==> src/rtl/console_pkg.sv <==
// Shared widths, FSM state encoding and the run-stop helper for the operator console.
package console_pkg;

  localparam int WORD_W = 31;
  localparam int ADDR_W = 12;
  localparam int OPC_W  = 6;
  localparam int PCNT_W = 3;

  typedef enum logic [2:0] {
    ST_IDLE     = 3'd0,
    ST_RUN      = 3'd1,
    ST_MEM_ADDR = 3'd2,
    ST_MEM_REQ  = 3'd3,
    ST_MEM_WAIT = 3'd4
  } state_t;

  // Machine halts after an instruction when auto is off or the stop address is reached.
  function automatic logic run_should_stop(input logic auto_en, input logic stop_en,
                                           input logic [ADDR_W-1:0] cur_addr,
                                           input logic [ADDR_W-1:0] stop_addr);
    return (!auto_en) || (stop_en && (cur_addr == stop_addr));
  endfunction

endpackage

==> src/rtl/panel_debounce.sv <==
// Button debouncer: accepts a new level after DEBOUNCE_CYCLES consecutive differing samples,
// emitting a one-cycle pulse when the accepted level rises.
module panel_debounce #(
  parameter logic [15:0] DEBOUNCE_CYCLES = 16'd50000
) (
  input  logic clk,
  input  logic resetn,
  input  logic raw,
  output logic pulse
);

  logic        level;
  logic [15:0] count;

  // Count differing samples; flip the accepted level once the run is long enough.
  always_ff @(posedge clk) begin
    if (!resetn) begin
      level <= 1'b0;
      count <= 16'd0;
      pulse <= 1'b0;
    end else if (raw == level) begin
      count <= 16'd0;
      pulse <= 1'b0;
    end else if (count == (DEBOUNCE_CYCLES - 16'd1)) begin
      level <= raw;
      count <= 16'd0;
      pulse <= raw;
    end else begin
      count <= count + 16'd1;
      pulse <= 1'b0;
    end
  end

endmodule

==> src/rtl/console_panel.sv <==
// Operator console front end: debounced buttons, register load/clear decode, manual memory
// sequencing, run control with stop-at-address, and registered light outputs.
module console_panel
  import console_pkg::*;
#(
  parameter logic [15:0] DEBOUNCE_CYCLES = 16'd50000
) (
  input  logic              clk,
  input  logic              resetn,
  input  logic              btn_machine_start,
  input  logic              btn_clear_pulse,
  input  logic              btn_do_read_mem,
  input  logic              btn_do_write_mem,
  input  logic              btn_write_reg,
  input  logic              btn_clear_reg_c,
  input  logic              btn_clear_reg_select,
  input  logic              btn_clear_reg_start,
  input  logic              switch_auto_enable,
  input  logic              switch_stop_at_enable,
  input  logic              switch_select_or_start,
  input  logic              switch_arr_reg_c,
  input  logic              switch_arr_reg_select,
  input  logic              switch_arr_reg_start,
  input  logic [WORD_W-1:0] input_reg_c_value,
  input  logic [ADDR_W-1:0] input_reg_select_value,
  input  logic [ADDR_W-1:0] input_reg_start_value,
  input  logic              instr_done,
  input  logic              mem_finish,
  input  logic [WORD_W-1:0] reg_c_value,
  input  logic [ADDR_W-1:0] reg_select_value,
  input  logic [ADDR_W-1:0] reg_start_value,
  input  logic [OPC_W-1:0]  op_code_value,
  input  logic [PCNT_W-1:0] pulse_counter_value,
  output logic              machine_start_pulse,
  output logic              clear_pulse,
  output logic              do_arr_reg_c,
  output logic [WORD_W-1:0] arr_reg_c_data,
  output logic              do_arr_reg_select,
  output logic [ADDR_W-1:0] arr_reg_select_data,
  output logic              do_arr_reg_start,
  output logic [ADDR_W-1:0] arr_reg_start_data,
  output logic              do_start_to_select,
  output logic              mem_read_pulse,
  output logic              mem_write_pulse,
  output logic              running,
  output logic [WORD_W-1:0] light_reg_c_value,
  output logic [ADDR_W-1:0] light_reg_select_value,
  output logic [ADDR_W-1:0] light_reg_start_value,
  output logic [OPC_W-1:0]  light_op_code_value,
  output logic [PCNT_W-1:0] light_pulse_counter_value
);

  logic [7:0] raw_btn;
  logic [7:0] btn;

  assign raw_btn = {btn_clear_reg_start, btn_clear_reg_select, btn_clear_reg_c, btn_write_reg,
                    btn_do_write_mem, btn_do_read_mem, btn_clear_pulse, btn_machine_start};

  for (genvar gi = 0; gi < 8; gi++) begin : g_deb
    panel_debounce #(.DEBOUNCE_CYCLES(DEBOUNCE_CYCLES)) u_deb (
      .clk    (clk),
      .resetn (resetn),
      .raw    (raw_btn[gi]),
      .pulse  (btn[gi])
    );
  end

  state_t              state, state_next;
  logic                op_write, op_write_next;
  logic                start_n, clear_n, rd_n, wr_n, sts_n;
  logic                c_n, sel_n, st_n;
  logic [WORD_W-1:0]   c_data_n;
  logic [ADDR_W-1:0]   sel_data_n, st_data_n;

  // Next-state and next-output decode; the clear button overrides the whole sequencer.
  always_comb begin
    state_next    = state;
    op_write_next = op_write;
    start_n       = 1'b0;
    clear_n       = 1'b0;
    rd_n          = 1'b0;
    wr_n          = 1'b0;
    sts_n         = 1'b0;
    c_n           = 1'b0;
    sel_n         = 1'b0;
    st_n          = 1'b0;
    c_data_n      = {WORD_W{1'b0}};
    sel_data_n    = {ADDR_W{1'b0}};
    st_data_n     = {ADDR_W{1'b0}};
    if (btn[1]) begin
      clear_n    = 1'b1;
      state_next = ST_IDLE;
    end else begin
      case (state)
        ST_IDLE: begin
          if (btn[0]) begin
            start_n    = 1'b1;
            state_next = ST_RUN;
          end else if (btn[2]) begin
            op_write_next = 1'b0;
            state_next    = ST_MEM_ADDR;
          end else if (btn[3]) begin
            op_write_next = 1'b1;
            state_next    = ST_MEM_ADDR;
          end else begin
            state_next = ST_IDLE;
          end
        end
        ST_RUN: begin
          if (!instr_done) begin
            state_next = ST_RUN;
          end else if (run_should_stop(switch_auto_enable, switch_stop_at_enable,
                                       reg_start_value, input_reg_start_value)) begin
            state_next = ST_IDLE;
          end else begin
            start_n = 1'b1;
          end
        end
        ST_MEM_ADDR: begin
          if (switch_select_or_start) begin
            sel_n      = 1'b1;
            sel_data_n = input_reg_select_value;
          end else begin
            sts_n = 1'b1;
          end
          state_next = ST_MEM_REQ;
        end
        ST_MEM_REQ: begin
          if (op_write) begin
            wr_n = 1'b1;
          end else begin
            rd_n = 1'b1;
          end
          state_next = ST_MEM_WAIT;
        end
        ST_MEM_WAIT: begin
          if (mem_finish) begin
            state_next = ST_IDLE;
          end else begin
            state_next = ST_MEM_WAIT;
          end
        end
        default: state_next = ST_IDLE;
      endcase
    end
    // Register buttons only matter while idle; a clear beats a write on the same register.
    if (state == ST_IDLE) begin
      c_n  = btn[5] || (btn[4] && switch_arr_reg_c);
      st_n = btn[7] || (btn[4] && switch_arr_reg_start);
      if (btn[6] || (btn[4] && switch_arr_reg_select)) begin
        sel_n = 1'b1;
      end else begin
        sel_n = sel_n;
      end
      c_data_n  = (!btn[5] && btn[4] && switch_arr_reg_c)     ? input_reg_c_value     : {WORD_W{1'b0}};
      st_data_n = (!btn[7] && btn[4] && switch_arr_reg_start) ? input_reg_start_value : {ADDR_W{1'b0}};
      if (!btn[6] && btn[4] && switch_arr_reg_select) begin
        sel_data_n = input_reg_select_value;
      end else begin
        sel_data_n = sel_data_n;
      end
    end else begin
      c_n = 1'b0;
    end
  end

  // State register plus registered pulses and lights.
  always_ff @(posedge clk) begin
    if (!resetn) begin
      state                     <= ST_IDLE;
      op_write                  <= 1'b0;
      machine_start_pulse       <= 1'b0;
      clear_pulse               <= 1'b0;
      do_arr_reg_c              <= 1'b0;
      arr_reg_c_data            <= {WORD_W{1'b0}};
      do_arr_reg_select         <= 1'b0;
      arr_reg_select_data       <= {ADDR_W{1'b0}};
      do_arr_reg_start          <= 1'b0;
      arr_reg_start_data        <= {ADDR_W{1'b0}};
      do_start_to_select        <= 1'b0;
      mem_read_pulse            <= 1'b0;
      mem_write_pulse           <= 1'b0;
      running                   <= 1'b0;
      light_reg_c_value         <= {WORD_W{1'b0}};
      light_reg_select_value    <= {ADDR_W{1'b0}};
      light_reg_start_value     <= {ADDR_W{1'b0}};
      light_op_code_value       <= {OPC_W{1'b0}};
      light_pulse_counter_value <= {PCNT_W{1'b0}};
    end else begin
      state                     <= state_next;
      op_write                  <= op_write_next;
      machine_start_pulse       <= start_n;
      clear_pulse               <= clear_n;
      do_arr_reg_c              <= c_n;
      arr_reg_c_data            <= c_data_n;
      do_arr_reg_select         <= sel_n;
      arr_reg_select_data       <= sel_data_n;
      do_arr_reg_start          <= st_n;
      arr_reg_start_data        <= st_data_n;
      do_start_to_select        <= sts_n;
      mem_read_pulse            <= rd_n;
      mem_write_pulse           <= wr_n;
      running                   <= (state_next == ST_RUN);
      light_reg_c_value         <= reg_c_value;
      light_reg_select_value    <= reg_select_value;
      light_reg_start_value     <= reg_start_value;
      light_op_code_value       <= op_code_value;
      light_pulse_counter_value <= pulse_counter_value;
    end
  end

endmodule
==> config.mk <==
export PLATFORM = asap7
export DESIGN_NAME = console_panel
export DESIGN_NICKNAME = d
export VERILOG_FILES = /design/src/rtl/console_pkg.sv /design/src/rtl/panel_debounce.sv /design/src/rtl/console_panel.sv
export SDC_FILE = /design/constraint.sdc
export NUM_CORES = 1
export LEC_CHECK = 0
export ABC_AREA = 0
export BUFFER_PORTS_ARGS = -buffer_cell BUFx4_ASAP7_75t_R
export CAP_MARGIN = 20
export CORE_MARGIN = 0.5
export CORE_UTILIZATION = 35
export CORNER = TC
export CTS_CLUSTER_SIZE = 28
export DETAILED_ROUTE_END_ITERATION = 8
export PLACE_DENSITY_LB_ADDON = 0.12
export SYNTH_ARGS = -nofsm -noshare
export SYNTH_HDL_FRONTEND = slang
export SYNTH_SLANG_ARGS = --single-unit
==> constraint.sdc <==
# times in ps, capacitances in fF
create_clock -name clk -period 450 [get_ports clk]
set_input_delay 90 -clock clk [delete_from_list [all_inputs] [get_ports clk]]
set_output_delay 90 -clock clk [all_outputs]
set_load 10 [all_outputs]
==> asap7_excerpts/config.mk <==
# Excerpt of asap7/config.mk
# The design's config.mk overrides what is set with ?=.
export DONT_USE_CELLS          = *x1p*_ASAP7* *xp*_ASAP7*
export DONT_USE_CELLS          += SDF* ICG*
export IO_PLACER_H             ?= M4
export IO_PLACER_V             ?= M5
export MIN_ROUTING_LAYER       ?= M2
export MIN_CLK_ROUTING_LAYER   ?= M4
export MAX_ROUTING_LAYER       ?= M7
==> asap7_excerpts/tech.lef <==
# Excerpt of asap7/lef/asap7_tech_1x_201209.lef
LAYER M1
  TYPE ROUTING ;
  DIRECTION VERTICAL ;
  PITCH 0.036 ;
  WIDTH 0.018 ;
END M1
LAYER M2
  TYPE ROUTING ;
  DIRECTION HORIZONTAL ;
  WIDTH 0.018 ;
  PITCH 0.045 0.036 ;
END M2
LAYER M3
  TYPE ROUTING ;
  DIRECTION VERTICAL ;
  PITCH 0.036 ;
  WIDTH 0.018 ;
END M3
LAYER M4
  TYPE ROUTING ;
  DIRECTION HORIZONTAL ;
  PITCH 0.048 ;
  WIDTH 0.024 ;
END M4
LAYER M5
  TYPE ROUTING ;
  DIRECTION VERTICAL ;
  PITCH 0.048 ;
  WIDTH 0.024 ;
END M5
LAYER M6
  TYPE ROUTING ;
  DIRECTION HORIZONTAL ;
  PITCH 0.064 ;
  WIDTH 0.032 ;
END M6
LAYER M7
  TYPE ROUTING ;
  DIRECTION VERTICAL ;
  PITCH 0.064 ;
  WIDTH 0.032 ;
  TYPE ROUTING ;
  DIRECTION VERTICAL ;
END M7
# Excerpt of asap7/lef/asap7sc7p5t_28_R_1x_220121a.lef
SITE asap7sc7p5t
  CLASS CORE ;
  SIZE 0.054 BY 0.270 ;
END asap7sc7p5t
==> asap7_excerpts/setRC.tcl <==
# Excerpt of asap7/setRC.tcl
# Resistance in kohm and capacitance in fF, per um of wire. Final timing uses extracted values instead.
set_layer_rc -layer M2 -resistance 4.62311E-02 -capacitance 1.84542E-01
set_layer_rc -layer M3 -resistance 3.63251E-02 -capacitance 1.53955E-01
set_layer_rc -layer M4 -resistance 2.03083E-02 -capacitance 1.89434E-01
set_layer_rc -layer M5 -resistance 1.93005E-02 -capacitance 1.71593E-01
set_layer_rc -layer M6 -resistance 1.18619E-02 -capacitance 1.76146E-01
set_layer_rc -layer M7 -resistance 1.25311E-02 -capacitance 1.47030E-01
set_wire_rc -signal -resistance 3.23151E-02 -capacitance 1.73323E-01
set_wire_rc -clock -resistance 5.13971E-02 -capacitance 1.44549E-01
==> asap7_excerpts/cells.lib <==
/* Excerpt of the cell library that the flow read, with its values unchanged. Cells: for some kinds
   of gate, the type with the most instances after synthesis (run 1). Some cells of the worst setup
   path after layout (run 1) are included. Some of that path's arcs have their delay table, with
   only the index points near the path's slews and loads. Of an arc's conditions, only those that
   set its delay on the path are kept. The other tables are samples, cut to their first index
   points. Units and nominal conditions, the same in each file, are given once. Other cells,
   attributes and tables are omitted. */
/* asap7/lib/NLDM/asap7sc7p5t_INVBUF_RVT_TT_nldm_220122.lib.gz */
library (asap7sc7p5t_INVBUF_RVT_TT_nldm_211120) {
  delay_model : table_lookup;
  capacitive_load_unit (1,ff);
  leakage_power_unit : "1pW";
  time_unit : "1ps";
  voltage_unit : "1V";
  input_threshold_pct_fall : 50;
  input_threshold_pct_rise : 50;
  nom_temperature : 25;
  nom_voltage : 0.7;
  output_threshold_pct_fall : 50;
  output_threshold_pct_rise : 50;
  slew_lower_threshold_pct_fall : 10;
  slew_lower_threshold_pct_rise : 10;
  slew_upper_threshold_pct_fall : 90;
  slew_upper_threshold_pct_rise : 90;
  operating_conditions (PVT_0P7V_25C) {
    process : 1;
    temperature : 25;
    voltage : 0.7;
  }
  cell (INVx1_ASAP7_75t_R) {
    area : 0.04374;
    leakage_power () {
      value : 51.1588;
    }
    pin (Y) {
      direction : output;
      function : "!A";
    }
    pin (A) {
      direction : input;
      capacitance : 0.619928;
      rise_capacitance : 0.619928;
      fall_capacitance : 0.619647;
    }
  }
}
/* asap7/lib/NLDM/asap7sc7p5t_SEQ_RVT_TT_nldm_220123.lib */
library (asap7sc7p5t_SEQ_RVT_TT_nldm_220123) {
  lu_table_template (delay_template_7x7) {
    variable_1 : input_net_transition;
    variable_2 : total_output_net_capacitance;
  }
  power_lut_template (passive_power_template_7x1) {
    variable_1 : input_transition_time;
  }
  cell (DFFHQNx1_ASAP7_75t_R) {
    area : 0.2916;
    leakage_power () {
      value : 229.737;
    }
    pin (QN) {
      direction : output;
      function : "IQN";
      timing () {
        related_pin : "CLK";
        timing_sense : non_unate;
        timing_type : rising_edge;
        cell_fall (delay_template_7x7) {
          index_1 ("5, 10, 20");
          index_2 ("2.88, 5.76");
          values ( \
            "58.9449, 71.3712", \
            "60.6831, 73.1098", \
            "63.9543, 76.3841" \
          );
        }
      }
    }
    pin (CLK) {
      direction : input;
      capacitance : 0.474736;
      rise_capacitance : 0.474467;
      fall_capacitance : 0.474736;
      internal_power () {
        when : "(!D * !QN)";
        fall_power (passive_power_template_7x1) {
          index_1 ("5, 10");
          values ( \
            "0.573837, 0.570405" \
          );
        }
      }
    }
    pin (D) {
      direction : input;
      capacitance : 0.558822;
      rise_capacitance : 0.558822;
      fall_capacitance : 0.555706;
    }
    ff (IQN,IQNN) {
      clocked_on : "CLK";
      next_state : "!D";
    }
  }
}
/* asap7/lib/NLDM/asap7sc7p5t_SIMPLE_RVT_TT_nldm_211120.lib.gz */
library (asap7sc7p5t_SIMPLE_RVT_TT_nldm_211120) {
  lu_table_template (delay_template_7x7_x1) {
    variable_1 : input_net_transition;
    variable_2 : total_output_net_capacitance;
  }
  cell (AND2x2_ASAP7_75t_R) {
    area : 0.08748;
    leakage_power () {
      value : 149.786;
    }
    pin (Y) {
      direction : output;
      function : "(A * B)";
      timing () {
        related_pin : "B";
        timing_sense : positive_unate;
        timing_type : combinational;
        cell_rise (delay_template_7x7_x1) {
          index_1 ("5, 10, 20");
          index_2 ("1.44, 2.88");
          values ( \
            "19.3874, 22.9997", \
            "21.042, 24.6474", \
            "24.0901, 27.6689" \
          );
        }
      }
    }
    pin (A) {
      direction : input;
      capacitance : 0.483326;
      rise_capacitance : 0.483326;
      fall_capacitance : 0.470103;
    }
    pin (B) {
      direction : input;
      capacitance : 0.526322;
      rise_capacitance : 0.526025;
      fall_capacitance : 0.526322;
    }
  }
  cell (NAND2x1_ASAP7_75t_R) {
    area : 0.08748;
    leakage_power () {
      value : 91.2355;
    }
    pin (Y) {
      direction : output;
      function : "(!A) + (!B)";
    }
    pin (A) {
      direction : input;
      capacitance : 0.990183;
      rise_capacitance : 0.990183;
      fall_capacitance : 0.953971;
    }
    pin (B) {
      direction : input;
      capacitance : 0.990331;
      rise_capacitance : 0.988843;
      fall_capacitance : 0.990331;
    }
  }
  cell (OR3x1_ASAP7_75t_R) {
    area : 0.08748;
    leakage_power () {
      value : 98.7865;
    }
    pin (Y) {
      direction : output;
      function : "(A) + (B) + (C)";
      timing () {
        related_pin : "C";
        timing_sense : positive_unate;
        timing_type : combinational;
        cell_fall (delay_template_7x7_x1) {
          index_1 ("20, 40, 80");
          index_2 ("0.72, 1.44, 2.88, 5.76");
          values ( \
            "31.1625, 34.7543, 40.6799, 50.9759", \
            "34.8504, 38.4776, 44.4442, 54.7112", \
            "40.131, 43.9123, 50.0861, 60.5315" \
          );
        }
      }
    }
    pin (A) {
      direction : input;
      capacitance : 0.591509;
      rise_capacitance : 0.591509;
      fall_capacitance : 0.589412;
    }
    pin (B) {
      direction : input;
      capacitance : 0.553062;
      rise_capacitance : 0.541743;
      fall_capacitance : 0.553062;
    }
    pin (C) {
      direction : input;
      capacitance : 0.553348;
      rise_capacitance : 0.540973;
      fall_capacitance : 0.553348;
    }
  }
  cell (OR4x1_ASAP7_75t_R) {
    area : 0.10206;
    pin (Y) {
      direction : output;
      function : "(A) + (B) + (C) + (D)";
      timing () {
        related_pin : "A";
        timing_sense : positive_unate;
        timing_type : combinational;
        cell_fall (delay_template_7x7_x1) {
          index_1 ("40, 80");
          index_2 ("1.44, 2.88, 5.76");
          values ( \
            "44.657, 51.1899, 62.2446", \
            "53.5045, 60.4767, 71.8602" \
          );
        }
      }
    }
    pin (A) {
      direction : input;
      capacitance : 0.596175;
      rise_capacitance : 0.596175;
      fall_capacitance : 0.592498;
    }
    pin (B) {
      direction : input;
      capacitance : 0.551855;
      rise_capacitance : 0.541074;
      fall_capacitance : 0.551855;
    }
    pin (C) {
      direction : input;
      capacitance : 0.547777;
      rise_capacitance : 0.537029;
      fall_capacitance : 0.547777;
    }
    pin (D) {
      direction : input;
      capacitance : 0.567232;
      rise_capacitance : 0.554792;
      fall_capacitance : 0.567232;
    }
  }
  cell (OR5x1_ASAP7_75t_R) {
    area : 0.11664;
    pin (Y) {
      direction : output;
      function : "(A) + (B) + (C) + (D) + (E)";
      timing () {
        related_pin : "D";
        timing_sense : positive_unate;
        timing_type : combinational;
        cell_fall (delay_template_7x7_x1) {
          index_1 ("40, 80");
          index_2 ("1.44, 2.88, 5.76, 11.52");
          values ( \
            "55.9351, 63.1926, 75.0521, 95.6129", \
            "61.5112, 68.937, 80.9289, 101.544" \
          );
        }
      }
    }
    pin (A) {
      direction : input;
      capacitance : 0.516661;
      rise_capacitance : 0.516661;
      fall_capacitance : 0.515297;
    }
    pin (B) {
      direction : input;
      capacitance : 0.469667;
      rise_capacitance : 0.458156;
      fall_capacitance : 0.469667;
    }
    pin (C) {
      direction : input;
      capacitance : 0.468006;
      rise_capacitance : 0.456165;
      fall_capacitance : 0.468006;
    }
    pin (D) {
      direction : input;
      capacitance : 0.468636;
      rise_capacitance : 0.457041;
      fall_capacitance : 0.468636;
    }
    pin (E) {
      direction : input;
      capacitance : 0.505944;
      rise_capacitance : 0.493509;
      fall_capacitance : 0.505944;
    }
  }
  cell (XOR2x2_ASAP7_75t_R) {
    area : 0.16038;
    pin (Y) {
      direction : output;
      function : "(A * !B) + (!A * B)";
      timing () {
        related_pin : "B";
        timing_sense : negative_unate;
        timing_type : combinational;
        when : "A";
        cell_rise (delay_template_7x7_x1) {
          index_1 ("10, 20");
          index_2 ("1.44, 2.88");
          values ( \
            "34.2749, 38.0655", \
            "37.7394, 41.5295" \
          );
        }
      }
    }
    pin (A) {
      direction : input;
      capacitance : 0.920837;
      rise_capacitance : 0.839147;
      fall_capacitance : 0.920837;
    }
    pin (B) {
      direction : input;
      capacitance : 0.972031;
      rise_capacitance : 0.972031;
      fall_capacitance : 0.964337;
    }
  }
}
Use of the excerpt's cells after synthesis (run 1).
Cells by type: DFFHQNx1 (count 276, area of all instances 80.482 um2); INVx1 (count 182, area of all instances 7.961 um2); AND2x2 (count 149, area of all instances 13.035 um2); NAND2x1 (count 93, area of all instances 8.136 um2); OR3x1 (count 53, area of all instances 4.636 um2); OR4x1 (count 28, area of all instances 2.858 um2); XOR2x2 (count 24, area of all instances 3.849 um2); OR5x1 (count 10, area of all instances 1.166 um2); types not in the excerpt (17) (count 288, area of all instances 27.935 um2); total (count 1103, area of all instances 150.057 um2).

Cell delays on the worst setup path of the routed design (run 1). Extracted parasitics: loads include the wires, and delays are computed at the effective capacitance, not at the whole load.

Kind: flip-flop to flip-flop. Clock arrival at the launching flip-flop: 96.0 ps.

Arcs: DFFHQNx1 (arc CLK->QN, transitions rise->fall, input wire delay 0.0 ps, input slew 14.4 ps, fanout 5, load capacitance 4.14 fF, cell delay 67.4 ps); OR4x1 (arc A->Y, transitions fall->fall, input wire delay 0.3 ps, input slew 44.8 ps, fanout 7, load capacitance 4.84 fF, cell delay 59.5 ps); OR5x1 (arc D->Y, transitions fall->fall, input wire delay 0.8 ps, input slew 44.3 ps, fanout 4, load capacitance 3.52 fF, cell delay 66.4 ps); OR3x1 (arc C->Y, transitions fall->fall, input wire delay 0.2 ps, input slew 37.2 ps, fanout 4, load capacitance 2.93 fF, cell delay 44.0 ps); OR3x1 (arc C->Y, transitions fall->fall, input wire delay 0.3 ps, input slew 27.8 ps, fanout 2, load capacitance 1.63 fF, cell delay 36.9 ps); XOR2x2 (arc B->Y, transitions fall->rise, input wire delay 0.1 ps, input slew 18.7 ps, fanout 1, load capacitance 0.57 fF, cell delay 35.0 ps); AND2x2 (arc B->Y, transitions rise->rise, input wire delay 0.0 ps, input slew 9.1 ps, fanout 1, load capacitance 0.60 fF, cell delay 18.6 ps).

Arrival time: 425.6 ps. Data required time: 533.7 ps. Setup slack: 108.1 ps.

==> run_results.csv, run 1 <==
group,metric,value,unit
outcome,outcome,"complete, no violations",
timing,period_needed,342,ps
logic_synthesis,yosys_warnings,1,
drt,postRouteAntennaNets,0,
floorplanning,placeableCoreArea,423,um^2
clock_tree,clk_latency,99,ps
global_routing,grt_max_degree,69,
logic_synthesis,synth_top_area_share,0.536,
timing,rsz0062_at_grt,"false",
timing,hold_violations,0,
floorplanning,start_util,0.355,
timing,slew_viol_final,0,
finish,mostFrequentLayoutCell,"DFFHQNx1",
finish,synthToLayoutAreaGrowth,26.1,%
timing,tightestPinTransition,188,ps
worst_setup_path,crit_path_top_delay_cell,"DFFHQNx1",
clock_tree,cts_resized,0,
clock_tree,cts_buffers,36,
drt,first_iter_violations,168,
worst_setup_path,cp_common_cell,"OR3x1",
placed_design,port_buffers,264,
logic_synthesis,synth-xor-area-share,0.0428,
worst_setup_path,critical_path_required,534,ps
logic_synthesis,yosysSeqAreaShare,0.536,
worst_setup_path,path_cells,"OR4x1 > OR5x1 > OR3x1 > OR3x1 > XOR2x2 > AND2x2",
logic_synthesis,synth-seq-cells,276,
drt,drc,0,
worst_setup_path,path_max_fanout,7,
placed_design,hpwlAfterDp,2160,um
worst_setup_path,cp-end-kind,"flop",
global_routing,grt_usage,0.0742,
pwr,vdd_drop_max,3.04,mV
logic_synthesis,synth_compound_area_frac,0.0355,
placed_design,dp.cells,1496,
logic_synthesis,yosysTopAreaCell,"DFFHQNx1",
floorplanning,die_area,471,um^2
clock_tree,cts_buffer_depth,3,
drt,vias,9525,
logic_synthesis,synth_comb_area_leader,"simple AND/OR/NAND/NOR gates",
timing,tns,0,ps
drt,totalWireLength,2870,um
drt,firstDrtPassIters,4,
clock_tree,htreeDepth,2,
floorplanning,die_w,21.7,um
logic_synthesis,synth_area,150,um^2
logic_synthesis,synthCells,1103,
flow_run,drv_cap,0,
finish,finalNonFillerCells,1560,
clock_tree,cts.sinks,276,
floorplanning,io_pins,265,
timing,timing.fmax,2930,MHz
placed_design,place_area,180,um^2
timing,clock_skew,9.16,ps
drt,viasPerCell,6.11,
floorplanning,num_rows,76,
clock_tree,cts_root_buf,"BUFx4",
pwr,p_leak,186,nW
logic_synthesis,synth_area_per_cell,0.136,um^2
finish,final_cell_mix,"DFFHQNx1, BUFx4, INVx1, AND2x2, AND3x1",
pwr,total_power,0.00151,W
worst_setup_path,max_stage_delay,67,ps
drt,wl_per_cell,1.84,um
logic_synthesis,yosys.area_share.adder,0,
worst_hold_path,min_path_type,"input port to flop",
placed_design,gp_congestion,0.543,
finish,drive_gt1_frac,0.409,
floorplanning,dieHeight,21.7,um
global_routing,grt_pass1_vias,9038,
clock_tree,tritoncts,"built",
timing,period_share,0.760,
global_routing,gr-total-overflow,0,
worst_setup_path,path_class,"flop to flop",
worst_setup_path,start_kind,"flop",
logic_synthesis,synth-simple-area-share,0.320,
clock_tree,clk_pin_slew_worst_paths,15,ps
finish,post-route-cell-area,189,um^2
finish,diodes,0,
worst_setup_path,crit_arrival,426,ps
timing,setup_viol,0,
clock_tree,cts_setup_buffers,0,
global_routing,grt_pass1_wl,4590,um
finish,fin_nets,1519,
timing,slew_headroom,0.411,
logic_synthesis,synth_area_leaders,"DFFHQNx1, AND2x2, AND3x1",
clock_tree,ctsHoldBuffers,0,
logic_synthesis,synth_nets,1240,
pwr,power.density,7980,mW/mm^2
logic_synthesis,synthDistinctLibCells,25,
metal layers:
| metal | GRT usage | vias to the layer above | routed length (um) |
|---|---|---|---|
| M7 | 0 | - | 0 |
| M6 | 0 | 0 | 0 |
| M5 | 0.0238 | 0 | 125 |
| M4 | 0.0388 | 146 | 330 |
| M3 | 0.124 | 472 | 1150 |
| M2 | 0.183 | 4825 | 1270 |
| M1 | - | 4082 | - |
worst paths after layout:
check,start,to,slack (ps),cells past startpoint
min reg2reg,op_write,mem_read_pulse,55,1
min,reg_select_value[3],light_reg_select_value[3],18,2
max,g_deb[3].u_deb.count[0],g_deb[3].u_deb.count[15],108,6
max reg2reg,g_deb[3].u_deb.count[0],g_deb[3].u_deb.count[15],108,6
per-stage QoR:
step | hold slack (ps) | util | worst slack [ps]
after CTS | 12.2 | 0.447 | 108
after global routing | 6.72 | 0.447 | 98.0
after detailed placement | 58.9 | 0.425 | 107
after global placement | 57.8 | 0.425 | 110
after floorplan | 53.3 | - | 121
final | 17.5 | 0.447 | 108
critical path, delay by kind of cell (launching register included):
| kind | cells | cell delay [ps] |
|---|---|---|
| xor+xnor | 1 | 35 |
| flops | 1 | 67 |
| simple gates | 5 | 225 |
cell families (layout without fill, tap and decap cells):
group                  count (synthesis)  count (layout)
buffers and inverters                207             512
AO/OA/AOI/OAI                         47              47
flip-flops                           276             276
XOR/XNOR                              40              40
AND/OR/NAND/NOR                      533             533
registers in the layout, summed over array words and instances (netlist names), 3 cells and up:
name,cells
light_reg_start_value,12
g_deb.u_deb.pulse,8
g_deb.u_deb.count,128
light_pulse_counter_value,3
light_reg_select_value,12
state,3
arr_reg_c_data,31
arr_reg_select_data,12
g_deb.u_deb.level,8
light_reg_c_value,31
light_op_code_value,6
arr_reg_start_data,12
cell usage after synthesis:
master and n:
AND2x2 149, AND3x1 124, AND3x2 2, AND4x1 19
AND5x1 11, AO21x1 5, AO221x1 1, AO22x1 2
BUFx2 23, BUFx3 2, DFFHQNx1 276, INVx1 182
NAND2x1 93, NAND3x1 1, NOR2x1 4, OA211x2 9
OA21x2 7, OAI21x1 22, OAI22x1 1, OR2x2 39
OR3x1 53, OR4x1 28, OR5x1 10, XNOR2x2 16
XOR2x2 24
layout make-up:
type                            instances  area, um^2
Tap cell                              152        4.43
Timing Repair Buffer                  266        27.2
Inverter                              182        7.96
Clock buffer                           61        9.21
Fill cell                            2057         234
Multi-Input combinational cell        620        59.8
Sequential cell                       276        80.5
Clock inverter                          3       0.219
report_power, final:
part / internal (W) / leakage, nW / switching (W)
Combinational: 0.0000599 / 112 / 0.0000603
Sequential: 0.000737 / 61.0 / 0.00000545
Clock: 0.000382 / 12.5 / 0.000265
Total: 0.00118 / 186 / 0.000330
Power figures use the tool's default switching activity.
==> run 2: changes to the inputs <==
ABC_AREA = 1   (was 0)
clock period = 290 ps   (was 450 ps; I/O delays follow)
==> run 2 against run 1 <==
  * Utilization is 0.073 points higher
  * Clock power rose by 33%
  * First-iteration DRC count shrank 13%
  * Count of clock-buffer cells in the layout is 38 lower
  * Critical path type unchanged
  * Largest power group unchanged
  * Via count up 14%
==> run_results.csv, run 2 <==
group,metric,value,unit
worst_setup_path,reg2reg_depth,8,
global_routing,grt_pass1_wl,5090,um
worst_hold_path,min_path_cells,3,
finish,largest_reg_flops,128,
timing,timing.fmax,3650,MHz
floorplanning,die_area,526,um^2
drt,totalWireLength,3140,um
timing,slew_headroom,0.632,
worst_setup_path,crit_path_top_delay_cell,"DFFHQNx1",
worst_setup_path,cp_common_cell,"NAND2x2",
drt,viasPerCell,5.89,
floorplanning,die_w,22.9,um
global_routing,grt_pass1_vias,10500,
finish,nFillCells,2302,
outcome,outcome,"complete, no violations",
logic_synthesis,synthArstFlopShare,0,
timing,tns,0,ps
worst_setup_path,critical_path_required,361,ps
finish,mostFrequentLayoutCell,"INVx1",
logic_synthesis,synth_area,168,um^2
logic_synthesis,ys.flop_type,"DFFHQNx1",
pwr,sw_frac_of_total,0.232,
pwr,p_int,0.00172,W
clock_tree,cts_resized,0,
pwr,power.density,10400,mW/mm^2
worst_setup_path,start_kind,"flop",
finish,reg_top3,"g_deb.u_deb.count x128, arr_reg_c_data x31, light_reg_c_value x31",
worst_setup_path,max_stage_delay,72,ps
placed_design,hpwlAfterDp,2410,um
finish,synthToLayoutAreaGrowth,27.2,%
floorplanning,placeableCoreArea,478,um^2
clock_tree,cts_buffers,17,
drt,drc,0,
floorplanning,start_util,0.352,
logic_synthesis,synthDistinctLibCells,43,
clock_tree,cts.sinks,276,
finish,diodes,0,
logic_synthesis,synth_area_leaders,"DFFHQNx1, INVx1, AND2x2",
timing,tightestPinTransition,118,ps
global_routing,grt_usage,0.0718,
clock_tree,htreeDepth,1,
global_routing,gr-total-overflow,0,
clock_tree,clk_latency,86,ps
finish,drive_gt1_frac,0.384,
worst_setup_path,rr_endpoint,"g_deb[1].u_deb.count[7]",
drt,postRouteAntennaNets,0,
timing,period_needed,274,ps
clock_tree,tritoncts,"built",
pwr,pwr-share-clk,0.384,
floorplanning,num_rows,81,
floorplanning,io_pins,265,
drt,first_iter_violations,146,
pwr,p_switching,0.000518,W
placed_design,gp_congestion,0.510,
pwr,p_leak,202,nW
drt,firstDrtPassIters,3,
finish,regMostFlops,"g_deb.u_deb.count",
pwr,power_frac_comb,0.103,
worst_setup_path,cp-end-kind,"flop",
logic_synthesis,synth-seq-cells,276,
finish,fin_nets,1813,
logic_synthesis,yosysSeqAreaShare,0.478,
pwr,vdd_drop_max,9.14,mV
logic_synthesis,synth_most_common_cell,"INVx1",
drt,wl_per_cell,1.70,um
worst_hold_path,min_path_type,"input port to flop",
timing,slew_viol_final,0,
timing,finalHoldWorstSlack,2.71,ps
worst_setup_path,path_class,"flop to flop",
logic_synthesis,yosys_warnings,1,
logic_synthesis,synthCells,1293,
timing,clock_skew,7.71,ps
clock_tree,cts_root_buf,"BUFx8",
logic_synthesis,yosysTopAreaCell,"DFFHQNx1",
logic_synthesis,synthTopCellsByCount,"INVx1, DFFHQNx1, AND2x2",
global_routing,grt_max_degree,40,
logic_synthesis,synth_top_area_share,0.478,
timing,hold_violations,0,
worst_setup_path,worst_r2r_startpoint,"g_deb[1].u_deb.count[1]",
timing,rsz0062_at_grt,"false",
pwr,seq_power_share,0.513,
worst_hold_path,worstHoldStart,"btn_write_reg",
timing,period_share,0.944,
worst_hold_path,hold_end,"g_deb[4].u_deb.level",
floorplanning,dieHeight,22.9,um
flow_run,drv_cap,0,
worst_setup_path,r2r_setup_slack,16,ps
timing,setup_viol,0,
clock_tree,clk_pin_slew_worst_paths,17,ps
finish,final_cell_mix,"INVx1, DFFHQNx1, BUFx4, BUFx2, AND2x2",
worst_setup_path,path_cells,"NOR3x2 > AND2x2 > NAND2x1 > INVx1 > NAND2x2 > NAND2x2 > INVx3 > AND3x1",
drt,vias,10900,
clock_tree,cts_buffer_depth,3,
logic_synthesis,synth_area_per_cell,0.130,um^2
placed_design,port_buffers,264,
worst_setup_path,crit_arrival,344,ps
logic_synthesis,synth_nets,1430,
worst_setup_path,path_max_fanout,10,
-- run 2: how the worst max path moves through the flow --
stage                                  startpoint                       end  slack, ps  cells past startpoint
after detailed placement  g_deb[1].u_deb.count[1]   g_deb[1].u_deb.count[6]         15                      8
after floorplan           g_deb[4].u_deb.count[0]   g_deb[4].u_deb.count[9]         22                     10
after CTS                 g_deb[1].u_deb.count[1]   g_deb[1].u_deb.count[7]         17                      8
after global placement    g_deb[1].u_deb.count[1]   g_deb[1].u_deb.count[6]         17                      8
after global routing      g_deb[1].u_deb.count[1]  g_deb[1].u_deb.count[13]          2                      9
final                     g_deb[1].u_deb.count[1]   g_deb[1].u_deb.count[7]         16                      8
-- run 2: final cells by class --
| class | count | area (um^2) | share of cell area |
|---|---|---|---|
| sequential | 276 | 80.5 | 0.376 |
| tap | 162 | 4.72 | 0.0221 |
| inverter | 299 | 13.3 | 0.0621 |
| timing repair buffer | 396 | 37.0 | 0.173 |
| multi-input combinational | 686 | 71.8 | 0.335 |
| clock inverter | 4 | 0.583 | 0.00272 |
| clock buffer | 23 | 6.27 | 0.0293 |
-- run 2: repair_timing --
item	in CTS	in global routing
hold buffers	107	1
hold endpoints to repair	108	1
setup buffers	0	0
-- run 2: kinds of logic (layout without fill, tap and decap cells) --
logic type | count (synthesis) | after routing | synth area share
AO/OA/AOI/OAI | 125 | 125 | 0.0818
XOR/XNOR | 23 | 23 | 0.0220
buffers and inverters | 331 | 722 | 0.0954
flip-flops | 276 | 276 | 0.478
AND/OR/NAND/NOR | 538 | 538 | 0.323
-- run 2: power by group through the flow --
stage	logic (W)	registers, W	clock network [W]
2_1_floorplan	0.000120	0.00119	0
5_1_grt	0.000239	0.00115	0.000910
3_5_place_dp	0.000206	0.00119	0
6_report	0.000230	0.00115	0.000859
4_1_cts	0.000232	0.00115	0.000880
3_3_place_gp	0.000206	0.00119	0
-- run 2: stage by stage --
stage               total power, W  worst slack (ps)  instances   util  cell area [um^2]
floorplan                  0.00130              22.3       1293      -               168
global placement           0.00139              17.1       1711  0.417               199
detailed placement         0.00139              14.6       1711  0.417               199
CTS                        0.00226              17.4       1845  0.448               214
global route               0.00229              2.26       1846  0.448               214
finish                     0.00224              16.2       1846  0.448               214
-- run 2: per-layer routing --
layer | vias up | track usage | wire length, um
M7 | - | 0 | 0
M6 | 0 | 0 | 0
M5 | 0 | 0.0148 | 81
M4 | 110 | 0.0218 | 287
M3 | 444 | 0.133 | 1380
M2 | 5549 | 0.183 | 1390
M1 | 4765 | - | -
-- run 2: critical path, delay by kind of cell (launching register included) --
kind                   cells  cell delay [ps]
flip-flops                 1               72
AND/OR/NAND/NOR            6              144
buffers and inverters      2               40
